File: config.mk
export PLATFORM = ihp-sg13g2
export DESIGN_NAME = fetch_stage_flat
export DESIGN_NICKNAME = d
export VERILOG_FILES = /design/src/rtl/fetch_stage_if.sv /design/src/rtl/fetch_stage.sv /design/src/flat_wrapper.sv
export SDC_FILE = /design/constraint.sdc
export NUM_CORES = 1
export LEC_CHECK = 0
export BUFFER_PORTS_ARGS = -buffer_cell sg13g2_buf_1
export CAP_MARGIN = 40
export CELL_PAD_IN_SITES_DETAIL_PLACEMENT = 1
export CELL_PAD_IN_SITES_GLOBAL_PLACEMENT = 1
export CORE_MARGIN = 24
export CORE_UTILIZATION = 33
export DETAILED_ROUTE_END_ITERATION = 12
export HOLD_SLACK_MARGIN = 0.06
export PLACE_DENSITY_LB_ADDON = 0.15
export SLEW_MARGIN = 30
export SYNTH_ARGS = -nofsm -noshare
export SYNTH_HDL_FRONTEND = slang
export SYNTH_SLANG_ARGS = --single-unit
File: constraint.sdc
create_clock -name clk -period 5.78 [get_ports clk]
set_input_delay 0 -clock clk [delete_from_list [all_inputs] [get_ports clk]]
set_output_delay 0 -clock clk [all_outputs]
set_load 0.01 [all_outputs]
File: src/rtl/fetch_stage_if.sv
// fetch_stage_if: hazard controls, instruction-memory port and IF/ID register outputs of the fetch stage.
interface fetch_stage_if;
    logic        pc_ld;
    logic        IF_ID_write;
    logic        flush;
    logic        jump;
    logic [31:0] branch_target;
    logic [31:0] inst_addr;
    logic [31:0] inst_data;
    logic [31:0] IF_ID_inst;
    logic [31:0] IF_ID_pc_plus4;
    logic        IF_ID_valid;
    modport master (
        output pc_ld, IF_ID_write, flush, jump, branch_target, inst_data,
        input  inst_addr, IF_ID_inst, IF_ID_pc_plus4, IF_ID_valid
    );
    modport slave (
        input  pc_ld, IF_ID_write, flush, jump, branch_target, inst_data,
        output inst_addr, IF_ID_inst, IF_ID_pc_plus4, IF_ID_valid
    );
endinterface

File: src/rtl/fetch_stage.sv
// fetch_stage: PC, IF/ID pipeline register, redirect on flush, stall/flush counters and control-protocol checker.
module fetch_stage #(
    parameter logic [31:0] RESET_PC = 32'h0000_0000,
    parameter int          CNT_W    = 32
) (
    input  logic             clk,
    input  logic             rst,
    fetch_stage_if.slave     bus,
    output logic [CNT_W-1:0] stall_cycles,
    output logic [CNT_W-1:0] flush_count,
    output logic             protocol_err
);
    typedef enum logic [1:0] {S_RESET, S_RUN, S_BUBBLE} state_t;
    state_t      state;
    logic [31:0] pc;
    logic [31:0] if_inst;
    logic [31:0] if_pc4;
    logic        if_valid;
    logic [31:0] pc_plus4;
    logic [31:0] jump_target;
    logic [31:0] redirect;
    logic        stall;
    logic        take_flush;
    logic        load;
    always_comb begin
        pc_plus4    = pc + 32'd4;
        jump_target = {if_pc4[31:28], if_inst[25:0], 2'b00};
        redirect    = bus.jump ? jump_target : bus.branch_target;
        stall       = !bus.pc_ld;
        // a flush during a stall carries a stale comparator result, so it is dropped
        take_flush  = bus.pc_ld && bus.flush;
        load        = bus.IF_ID_write && !take_flush;
    end
    assign bus.inst_addr      = pc;
    assign bus.IF_ID_inst     = if_inst;
    assign bus.IF_ID_pc_plus4 = if_pc4;
    assign bus.IF_ID_valid    = if_valid;
    always_ff @(posedge clk or posedge rst) begin
        if (rst) begin
            state        <= S_RESET;
            pc           <= RESET_PC;
            if_inst      <= '0;
            if_pc4       <= '0;
            if_valid     <= 1'b0;
            stall_cycles <= '0;
            flush_count  <= '0;
            protocol_err <= 1'b0;
        end else begin
            pc <= stall ? pc : take_flush ? redirect : pc_plus4;
            if (take_flush) begin
                if_inst  <= '0;
                if_pc4   <= '0;
                if_valid <= 1'b0;
            end else if (load) begin
                if_inst  <= bus.inst_data;
                if_pc4   <= pc_plus4;
                if_valid <= 1'b1;
            end
            if (stall && stall_cycles != '1)
                stall_cycles <= stall_cycles + CNT_W'(1);
            if (take_flush && flush_count != '1)
                flush_count <= flush_count + CNT_W'(1);
            // advancing the PC without capturing the fetched word loses an instruction
            if (!stall && !bus.flush && !bus.IF_ID_write)
                protocol_err <= 1'b1;
            state <= take_flush ? S_BUBBLE : (state == S_BUBBLE && !load) ? S_BUBBLE : S_RUN;
        end
    end
endmodule

File: src/flat_wrapper.sv
// flat-port wrapper written by rule: the top's interface ports become plain ports
module fetch_stage_flat 
#(
    parameter logic [31:0] RESET_PC = 32'h0000_0000,
    parameter int          CNT_W    = 32
)
  (clk, rst, stall_cycles, flush_count, protocol_err, bus_pc_ld, bus_IF_ID_write, bus_flush, bus_jump, bus_branch_target, bus_inst_data, bus_inst_addr, bus_IF_ID_inst, bus_IF_ID_pc_plus4, bus_IF_ID_valid);
  fetch_stage_if bus_i ();
  input  logic clk;
  input  logic rst;
  output logic [CNT_W-1:0] stall_cycles;
  output logic [CNT_W-1:0] flush_count;
  output logic protocol_err;
  input wire logic [$bits(bus_i.pc_ld)-1:0] bus_pc_ld;
  input wire logic [$bits(bus_i.IF_ID_write)-1:0] bus_IF_ID_write;
  input wire logic [$bits(bus_i.flush)-1:0] bus_flush;
  input wire logic [$bits(bus_i.jump)-1:0] bus_jump;
  input wire logic [$bits(bus_i.branch_target)-1:0] bus_branch_target;
  input wire logic [$bits(bus_i.inst_data)-1:0] bus_inst_data;
  output wire logic [$bits(bus_i.inst_addr)-1:0] bus_inst_addr;
  output wire logic [$bits(bus_i.IF_ID_inst)-1:0] bus_IF_ID_inst;
  output wire logic [$bits(bus_i.IF_ID_pc_plus4)-1:0] bus_IF_ID_pc_plus4;
  output wire logic [$bits(bus_i.IF_ID_valid)-1:0] bus_IF_ID_valid;
  assign bus_i.pc_ld = bus_pc_ld;
  assign bus_i.IF_ID_write = bus_IF_ID_write;
  assign bus_i.flush = bus_flush;
  assign bus_i.jump = bus_jump;
  assign bus_i.branch_target = bus_branch_target;
  assign bus_i.inst_data = bus_inst_data;
  assign bus_inst_addr = bus_i.inst_addr;
  assign bus_IF_ID_inst = bus_i.IF_ID_inst;
  assign bus_IF_ID_pc_plus4 = bus_i.IF_ID_pc_plus4;
  assign bus_IF_ID_valid = bus_i.IF_ID_valid;
  fetch_stage #(.RESET_PC(RESET_PC), .CNT_W(CNT_W)) u_core (.clk(clk), .rst(rst), .bus(bus_i), .stall_cycles(stall_cycles), .flush_count(flush_count), .protocol_err(protocol_err));
endmodule
==> reports/metrics.cfg, run 1 <==
[die]
tapcell.inserted = 0
rows = 56
start_util = 0.338
core_um2 = 45800
dieArea_um2 = 70100
fp.dieW_um = 265
ios = 232
fp.dieH_um = 265

[place]
io_buffers = 231
post-place-ws_ns = 4.03
placed_cell_area_um2 = 17100
gp_congestion = 0.544
dp_hpwl_um = 33800

[critical_path]
worstPathRequired_ns = 6.02
worstSetupStartpoint = u_core.bus.inst_addr[5]
critical_path_class = reg -> reg
cp_common_cell = buf_1
max_stage_delay_ns = 0.27
cp_slowest_cell = and4_1
critPathBufInv = 2
worstPathMaxFanout = 8
reg2reg_from = u_core.bus.inst_addr[5]
critPathTopFamily = simple AND/OR/NAND/NOR gates
crit_chain = and4_1 -> nand4_1 -> buf_1 -> buf_1 -> nor4_2 -> xnor2_1 -> a21oi_1
start_kind = flip-flop
worstPathArrival_ns = 2.00
setup.worst_path.end_class = flip-flop

[grt]
grt_overflow = 0
grt_max_degree = 17
antenna_found_initial = 0
grt_pass1_wl_um = 65600
grt_pass1_vias = 8563
grt_usage = 0.0827

[clock_tree]
clk_pin_slew_ns = 0.03
cts-root-buf = buf_8
ctsHtreeMaxLevel = 5
clkSinkCount = 162
cts_tree = done
clock_latency_ns = 0.38
cts_inserted_buffers = 49
cts_resized = 0
cts.path.max_buffers = 3

[timing]
setup_viol = 0
slew_headroom = 0.829
rsz0062_at_grt = no
worst_slack_ns = 4.02
min_period_over_period = 0.304
drv_fanout = 1
maxSlewViolCount = 0
setup_tns_ns = 0
fmax_mhz = 568
hold_violations = 0
fin_skew_ns = 0.0178
tightest_slew_ns = 0.429
fin_crit_ns = 1.76
holdWs_ns = 0.0710

[synthesis]
synth_common_cells = dfrbpq_1, nand2_1, a21oi_1, xnor2_1, nand2b_1
synth_cell_types = 32
synthFlopType = dfrbpq_1
synth.top_cell.area_share = 0.512
ys_ff_latch = 162
syn_area_per_cell_um2 = 17.3
yosysSeqAreaShare = 0.512
syn_area_um2 = 15500
synth_area_leaders = dfrbpq_1, xnor2_1, a21oi_1
ys.warnings.count = 1
synth_cells = 897
yosysMostFrequentCell = dfrbpq_1
syn_nets = 967
synth_top_cell_by_area = dfrbpq_1

[run]
maxCapViolCount = 0

[drt]
vias = 7736
wl_per_cell_um = 34.7
wirelength_um = 44100
drc = 0
dr.pass1.iters = 4
drtAntennaViolNets = 0
drt_first_iter_violations = 406
vias_per_cell = 6.09

[pwr]
ir_drop_v = 0.00260
power.internal_mw = 2.70
seqPwrFrac = 0.525
combPwrFrac = 0.122
p_leak_nw = 1630
p_sw_mw = 0.718
p_per_area_nw_per_um2 = 171
clockPowerShare = 0.353
power_mw = 3.42
switching_share = 0.210

[min_path]
hp-start = bus_branch_target[14]
hp-class = in -> reg

[run_status]
violations = fanout limit
outcome = complete, but fails checks

[cells_and_area]
drive_gt1_frac = 0.0527
final_nets = 1341
final.fill_count = 3129
antenna_cells = 0
finalInstanceArea_um2 = 20000
syn2layout_area_growth_pct = 29.0

layer usage:
layer	GRT usage	routed length, um	up-vias
Metal1	-	-	3972
Metal2	0.199	23100	3685
Metal3	0.137	20300	79
Metal4	0.00124	741	0
Metal5	0	0	-
tightest hold or removal path, stage by stage:
cell and delay (ns):
buf_1 0.08, nor2b_1 0.08, a21oi_1 0.07, mux2_1 0.11, a22oi_1 0.06
sequential cells by signal, indices dropped and copies added (netlist names):
name / count
u_core.bus.IF_ID_inst: 32
u_core.stall_cycles: 32
u_core.bus.IF_ID_pc_plus4: 32
u_core.flush_count: 32
u_core.protocol_err: 1
u_core.bus.inst_addr: 32
u_core.bus.IF_ID_valid: 1
power by group through the flow:
| stage | registers (mW) | logic [mW] | clock network (mW) |
|---|---|---|---|
| after floorplan | 1.81 | 0.211 | 0 |
| after global placement | 1.81 | 0.387 | 0 |
| after detailed placement | 1.81 | 0.392 | 0 |
| after CTS | 1.80 | 0.429 | 1.22 |
| after global routing | 1.81 | 0.467 | 1.28 |
| final | 1.80 | 0.419 | 1.21 |
cell type report:
class / instances / area, um2 / area share
sequential: 162 / 7940 / 0.397
timing repair buffer: 404 / 3680 / 0.184
clock buffer: 49 / 1500 / 0.0752
inverter: 27 / 147 / 0.00735
multi-input combinational: 627 / 6720 / 0.336
clock inverter: 2 / 10.9 / 0.000544
kinds of logic (layout without fill, tap and decap cells):
| group | count (synthesis) | in the layout | share of synthesized area |
|---|---|---|---|
| AND/OR/NAND/NOR | 364 | 364 | 0.228 |
| flip-flops | 162 | 162 | 0.512 |
| AO/OA/AOI/OAI | 154 | 154 | 0.0966 |
| buffers and inverters | 108 | 482 | 0.0547 |
| XOR/XNOR | 82 | 82 | 0.0768 |
| multiplexers | 27 | 27 | 0.0316 |
worst paths after layout:
kind | to | slack (ns) | depth (start not counted)
hold / removal | u_core.bus.inst_addr[14] | 0.07 | 5
hold reg to reg | u_core.stall_cycles[27] | 0.28 | 1
max in group asynchronous | u_core.bus.IF_ID_valid | 4.09 | 9
setup / recovery | u_core.bus.IF_ID_pc_plus4[27] | 4.02 | 7
setup reg to reg | u_core.bus.IF_ID_pc_plus4[27] | 4.02 | 7
min in group asynchronous | u_core.stall_cycles[22] | 0.26 | 3
metrics by stage:
step	utilization	cells
finish	0.436	1271
global route	0.436	1271
CTS	0.436	1271
detailed placement	0.374	1138
global placement	0.374	1138
floorplan	-	897
cell usage in the layout, fill, tap and decap left out, types with 12 or more instances in the layout:
cell	count
a21oi_1	71
a22oi_1	26
and2_1	16
and3_1	12
buf_1	322
buf_16	16
buf_8	33
dfrbpq_1	162
dlygate4sd3_1	82
inv_1	29
mux2_1	27
nand2_1	81
nand2b_1	58
nand3_1	50
nand3b_1	15
nand4_1	32
nor2_1	22
nor2b_1	15
nor3_1	14
o21ai_1	46
xnor2_1	70
xor2_1	12
what timing repair did:
action                    CTS  global route
setup buffers               0             0
hold buffers               82             0
hold endpoints to repair   66             0
Power figures use the tool's default switching activity.
==> run 2: changes to the inputs <==
==> constraint.sdc (replaced) <==
create_clock -name clk -period 1.6 [get_ports clk]
set_input_delay 0 -clock clk [delete_from_list [all_inputs] [get_ports clk]]
set_output_delay 0 -clock clk [all_outputs]
set_load 0.01 [all_outputs]
==> run 2 against run 1 <==
Compared with the run above: the flow still finishes with violations (fanout limit); clock skew shrank 0.011 ns; sequential cell count is the same; clock power rose to 3.6 times the previous value; cell area increased by 0.25%; via count about the same; hold slack better by 0.025 ns; cell count up 1.7%; critical endpoint is now u_core.bus.IF_ID_pc_plus4[21]; largest cell class unchanged; largest power group unchanged; highest routed layer is now Metal5.
==> reports/metrics.cfg, run 2 (synthesis gave the netlist of run 1 again) <==
[min_path]
hp-class = in -> reg
holdPathStages = 4  ; -1
hp-start = bus_pc_ld
min_to = u_core.stall_cycles[4]

[critical_path]
cp_slowest_cell = nor3_2
critical_path_class = reg -> reg
critPathTopFamily = simple AND/OR/NAND/NOR gates
ff2ff_setup_slack_ns = 0.09  ; -3.93 ns
worstPathMaxFanout = 8  ; unchanged
start_kind = flip-flop
timing.rr.end = u_core.bus.IF_ID_pc_plus4[21]
max_stage_delay_ns = 0.25  ; -0.02 ns
worstPathRequired_ns = 1.84  ; -4.18 ns
rr_worst_depth = 6  ; -1
worstPathArrival_ns = 1.75  ; -0.25 ns
critPathBufInv = 1  ; -1
crit_chain = and4_1 -> nand4_1 -> buf_1 -> nor3_2 -> xnor2_1 -> a21oi_1
reg2reg_from = u_core.bus.inst_addr[5]
setup.worst_path.end_class = flip-flop

[drt]
wl_metal3_um = 20700  ; +2.3%
vias = 7739  ; +0.039%
dr_wl_metal4_um = 668  ; -9.9%
drc = 0  ; unchanged
wl_per_cell_um = 33.9  ; -2.4%
vias_per_cell = 5.99  ; -1.6%
drtAntennaViolNets = 0  ; unchanged
dr.pass1.iters = 4  ; unchanged
metal2_length_um = 22300  ; -3.4%
wirelength_um = 43800  ; -0.82%
drt_first_iter_violations = 400  ; -1.5%

[grt]
grt_max_degree = 17  ; unchanged
grt_usage = 0.0818  ; -0.000876
grt_overflow = 0  ; unchanged
grt_pass1_wl_um = 64600  ; -1.4%
grt_pass1_vias = 8612  ; +0.57%
antenna_found_initial = 0  ; unchanged

[timing]
fin_crit_ns = 1.51  ; -0.252 ns
hold_violations = 0  ; unchanged
slew_headroom = 0.873  ; +0.0447
tightest_slew_ns = 0.317  ; -0.112 ns
drv_fanout = 1  ; unchanged
min_period_over_period = 0.942  ; +0.638
setup_viol = 0  ; unchanged
setup_tns_ns = 0  ; unchanged
holdWs_ns = 0.0955  ; +0.0245 ns
maxSlewViolCount = 0  ; unchanged
fin_skew_ns = 0.00668  ; -0.0111 ns
fmax_mhz = 663  ; +17%
rsz0062_at_grt = no
worst_slack_ns = 0.0923  ; -3.93 ns

[die]
tapcell.inserted = 0  ; unchanged
rows = 56  ; unchanged
fp.dieW_um = 265  ; unchanged
fp.dieH_um = 265  ; unchanged
start_util = 0.338  ; unchanged
core_um2 = 45800  ; unchanged
ios = 232  ; unchanged
dieArea_um2 = 70100  ; unchanged

[clock_tree]
cts_inserted_buffers = 49  ; unchanged
cts.path.max_buffers = 3  ; unchanged
ctsHtreeMaxLevel = 5  ; unchanged
clk_pin_slew_ns = 0.03  ; about the same
cts-root-buf = buf_8
cts_tree = done
clkSinkCount = 162  ; unchanged
clock_latency_ns = 0.37  ; about the same

[cells_and_area]
final_common_cell = buf_1
finalInstanceArea_um2 = 20000  ; +0.25%
antenna_cells = 0  ; unchanged
syn2layout_area_growth_pct = 29.3
final_nets = 1362  ; +1.6%
final_util = 0.437  ; +0.00111
drive_gt1_frac = 0.0642  ; +0.0115
final_cell_mix = buf_1, dfrbpq_1, nand2_1, a21oi_1, xnor2_1

[run_status]
outcome = complete, but fails checks
violations = fanout limit

[place]
gp_congestion = 0.546  ; +0.39%
dp_hpwl_um = 34000  ; +0.64%
placed_cell_area_um2 = 17400  ; +1.7%
post-place-ws_ns = 0.0998  ; -3.93 ns
io_buffers = 231  ; unchanged

[run]
maxCapViolCount = 0  ; unchanged

[pwr]
p_per_area_nw_per_um2 = 617  ; +260%
p_leak_nw = 1630  ; -0.43%
ir_drop_v = 0.0102  ; +290%

-- run 2: tightest hold or removal path: cells and delay by family --
kind	cells	cell delay, ns
xor+xnor	1	0.05
buf+inv	2	0.31
simple gates	1	0.06
-- run 2: cell type report --
class                      instances  area, um2
clock buffer                      49       1500
clock inverter                     2       10.9
fill                            3129      25800
inverter                          27        152
multi-input combinational        627       6730
sequential                       162       7940
timing repair buffer             425       3710
-- run 2: worst max path at each step --
stage,start,endpoint,depth (start not counted)
2_1_floorplan,u_core.bus.inst_addr[2],u_core.bus.inst_addr[22],9
3_3_place_gp,u_core.stall_cycles[18],u_core.stall_cycles[25],5
3_5_place_dp,u_core.stall_cycles[18],u_core.stall_cycles[7],6
4_1_cts,u_core.stall_cycles[18],u_core.stall_cycles[7],6
5_1_grt,u_core.bus.inst_addr[5],u_core.bus.IF_ID_pc_plus4[21],6
6_report,u_core.bus.inst_addr[5],u_core.bus.IF_ID_pc_plus4[21],6
-- run 2: power by group --
group | switching (mW) | internal, mW
logic | 0.857 | 0.683
registers | 0.338 | 6.11
clock network | 1.40 | 2.97
total | 2.60 | 9.76
-- run 2: through the flow --
stage               std cells  power [mW]
finish                   1292        12.4
CTS                      1289        12.5
detailed placement       1173        7.97
floorplan                 897        7.26
global placement         1173        7.95
global route             1292        12.9
-- run 2: what timing repair did --
item	4_1_cts	5_1_grt
endpoints found under the setup margin	0	8
setup buffers	0	3
endpoints found under the hold margin	71	0
gates resized for setup	0	2
hold buffers	65	0
-- run 2: per-layer routing --
layer / GRT usage / vias up / part of all wire
Metal5: 0 / - / 0.00046
Metal1: - / 4020 / -
Metal4: 0.00241 / 2 / 0.015
Metal3: 0.139 / 71 / 0.47
Metal2: 0.191 / 3646 / 0.51
==> run 3: changes to the inputs <==
--- a/config.mk
+++ b/config.mk
@@ -9,6 +9,7 @@
 export CAP_MARGIN = 40
 export CELL_PAD_IN_SITES_DETAIL_PLACEMENT = 1
 export CELL_PAD_IN_SITES_GLOBAL_PLACEMENT = 1
+export CORE_ASPECT_RATIO = 0.8
 export CORE_MARGIN = 24
 export CORE_UTILIZATION = 33
 export DETAILED_ROUTE_END_ITERATION = 12
==> run 3 against run 2 <==
Compared with the run above: the run still ends with fanout limit unresolved; cell count is 0.31% lower; total power is 0.14% higher; hold slack worse by 0.017 ns; critical endpoint is now u_core.bus.IF_ID_pc_plus4[30].
==> reports/metrics.cfg, run 3 (synthesis gave the netlist of run 1 again) <==
[run_status]
outcome = complete, but fails checks
violations = fanout limit

[die]
fp.dieW_um = 290  ; +9.7%
ios = 232  ; unchanged
start_util = 0.339  ; +0.000752
fp.dieH_um = 242  ; -8.6%
rows = 50  ; -11%
dieArea_um2 = 70200  ; +0.18%
tapcell.inserted = 0  ; unchanged
core_um2 = 45700  ; -0.22%

[timing]
hold_violations = 0  ; unchanged
setup_tns_ns = 0  ; unchanged
rsz0062_at_grt = no
fmax_mhz = 682  ; +2.8%
tightest_slew_ns = 0.301  ; -0.0157 ns
fin_crit_ns = 1.47  ; -0.0412 ns
fin_skew_ns = 0.00764  ; +0.000957 ns
min_period_over_period = 0.917  ; -0.0258
drv_fanout = 1  ; unchanged
maxSlewViolCount = 0  ; unchanged
setup_viol = 0  ; unchanged
slew_headroom = 0.880  ; +0.00628

[cells_and_area]
register_area_um2 = 7940  ; unchanged
multi_input_area_um2 = 6730  ; unchanged
final.fill_count = 3140  ; +0.35%
drive_gt1_frac = 0.0660  ; +0.00175
final_cell_mix = buf_1, dfrbpq_1, nand2_1, a21oi_1, xnor2_1
antenna_cells = 0  ; unchanged
final_common_cell = buf_1
syn2layout_area_growth_pct = 29.3  ; about the same
final_nets = 1358  ; -0.29%
finalInstanceArea_um2 = 20000  ; about the same

[critical_path]
worstPathRequired_ns = 1.85  ; about the same
worstPathArrival_ns = 1.71  ; -0.04 ns
rr_worst_depth = 6  ; unchanged
crit_end = u_core.bus.IF_ID_pc_plus4[30]
worstPathMaxFanout = 6  ; -2
timing.rr.end = u_core.bus.IF_ID_pc_plus4[30]
start_kind = flip-flop
cp_slowest_cell = nor4_1
crit_chain = and4_1 -> nand4_1 -> buf_1 -> nor4_1 -> xnor2_1 -> a21oi_1
worstSetupStartpoint = u_core.bus.inst_addr[10]
setup.worst_path.end_class = flip-flop
max_stage_delay_ns = 0.29  ; +0.04 ns
critical_path_class = reg -> reg
ff2ff_setup_slack_ns = 0.13  ; +0.04 ns
cp_num_cells = 6  ; unchanged
critPathTopFamily = simple AND/OR/NAND/NOR gates
reg2reg_from = u_core.bus.inst_addr[10]
critPathBufInv = 1  ; unchanged

[clock_tree]
cts_tree = done
cts.path.max_buffers = 3  ; unchanged
clkSinkCount = 162  ; unchanged
cts-root-buf = buf_8
clock_latency_ns = 0.37  ; about the same
cts_inserted_buffers = 49  ; unchanged
clk_pin_slew_ns = 0.03  ; about the same
ctsHtreeMaxLevel = 5  ; unchanged

[place]
dp_hpwl_um = 34700  ; +2.1%
io_buffers = 231  ; unchanged
placed_cell_area_um2 = 17400  ; about the same
gp_congestion = 0.560  ; +2.6%

[run]
maxCapViolCount = 0  ; unchanged

[grt]
grt_max_degree = 17  ; unchanged
grt_pass1_wl_um = 66900  ; +3.6%
grt_usage = 0.0842  ; +0.00233
grt_overflow = 0  ; unchanged
grt_pass1_vias = 8590  ; -0.26%
antenna_found_initial = 0  ; unchanged

[drt]
vias = 7711  ; -0.36%
vias_per_cell = 5.99  ; about the same
drc = 0  ; unchanged
wl_metal3_um = 21000  ; +1.2%
dr.pass1.iters = 4  ; unchanged
wirelength_um = 44600  ; +1.9%
dr_wl_metal4_um = 528  ; -21%
wl_per_cell_um = 34.6  ; +2.2%
drt_first_iter_violations = 386  ; -3.5%
metal2_length_um = 23100  ; +3.3%
drtAntennaViolNets = 0  ; unchanged

[pwr]
power_mw = 12.4  ; +0.14%
p_per_area_nw_per_um2 = 617  ; +0.12%
p_leak_nw = 1620  ; -0.57%
ir_drop_v = 0.0116  ; +14%

[min_path]
hp-class = in -> reg

-- run 3: changes by cell type in the layout (fill, tap and decap cells not counted) --
cell   delta
buf_8     +2
buf_1     -6
-- run 3: repair_timing --
item	in CTS	in global routing
hold buffers	65	0
hold endpoints to repair	85	0
setup buffers	0	4
endpoints found under the setup margin	0	4
gates resized for setup	0	1
-- run 3: stage by stage --
stage | hold WS [ns] | std cells | worst slack, ns | util
after floorplan | 0.106 | 897 | 0.237 | -
after global placement | 0.167 | 1168 | 0.143 | 0.381
after detailed placement | 0.170 | 1168 | 0.113 | 0.381
after CTS | 0.0630 | 1284 | 0.107 | 0.437
after global routing | 0.0723 | 1288 | 0.000918 | 0.438
final | 0.0783 | 1288 | 0.134 | 0.438
-- run 3: routing by layer --
layer	vias to the layer above	part of all wire	track usage
Metal5	-	0	0
Metal2	3655	0.52	0.201
Metal3	48	0.47	0.142
Metal4	0	0.012	0
Metal1	4008	-	-
-- run 3: cell type report --
cell class,count,share of cell area
Multi-Input combinational cell,627,0.336
Sequential cell,162,0.396
Timing Repair Buffer,421,0.185
Inverter,27,0.00760
Clock inverter,2,0.000543
Clock buffer,49,0.0750
-- run 3: power breakdown --
part           switching (mW)  internal [mW]
sequential              0.332           6.11
clock                    1.41           2.97
combinational           0.872          0.684
total                    2.62           9.76
-- run 3: worst min path at each step --
| stage | endpoint | startpoint | slack [ns] | depth (start not counted) |
|---|---|---|---|---|
| floorplan | u_core.bus.IF_ID_inst[0] | bus_inst_data[0] | 0.11 | 2 |
| global placement | u_core.bus.IF_ID_inst[27] | bus_inst_data[27] | 0.17 | 3 |
| detailed placement | u_core.bus.IF_ID_inst[9] | bus_inst_data[9] | 0.17 | 3 |
| CTS | u_core.bus.inst_addr[5] | bus_jump | 0.06 | 4 |
| global route | u_core.bus.IF_ID_pc_plus4[24] | bus_flush | 0.07 | 4 |
| finish | u_core.bus.IF_ID_pc_plus4[24] | bus_flush | 0.08 | 4 |
-- run 3: tightest hold or removal path, stage by stage --
cell and delay, ns:
buf_1 0.08, nand2_1 0.18, o21ai_1 0.09, a21oi_1 0.04
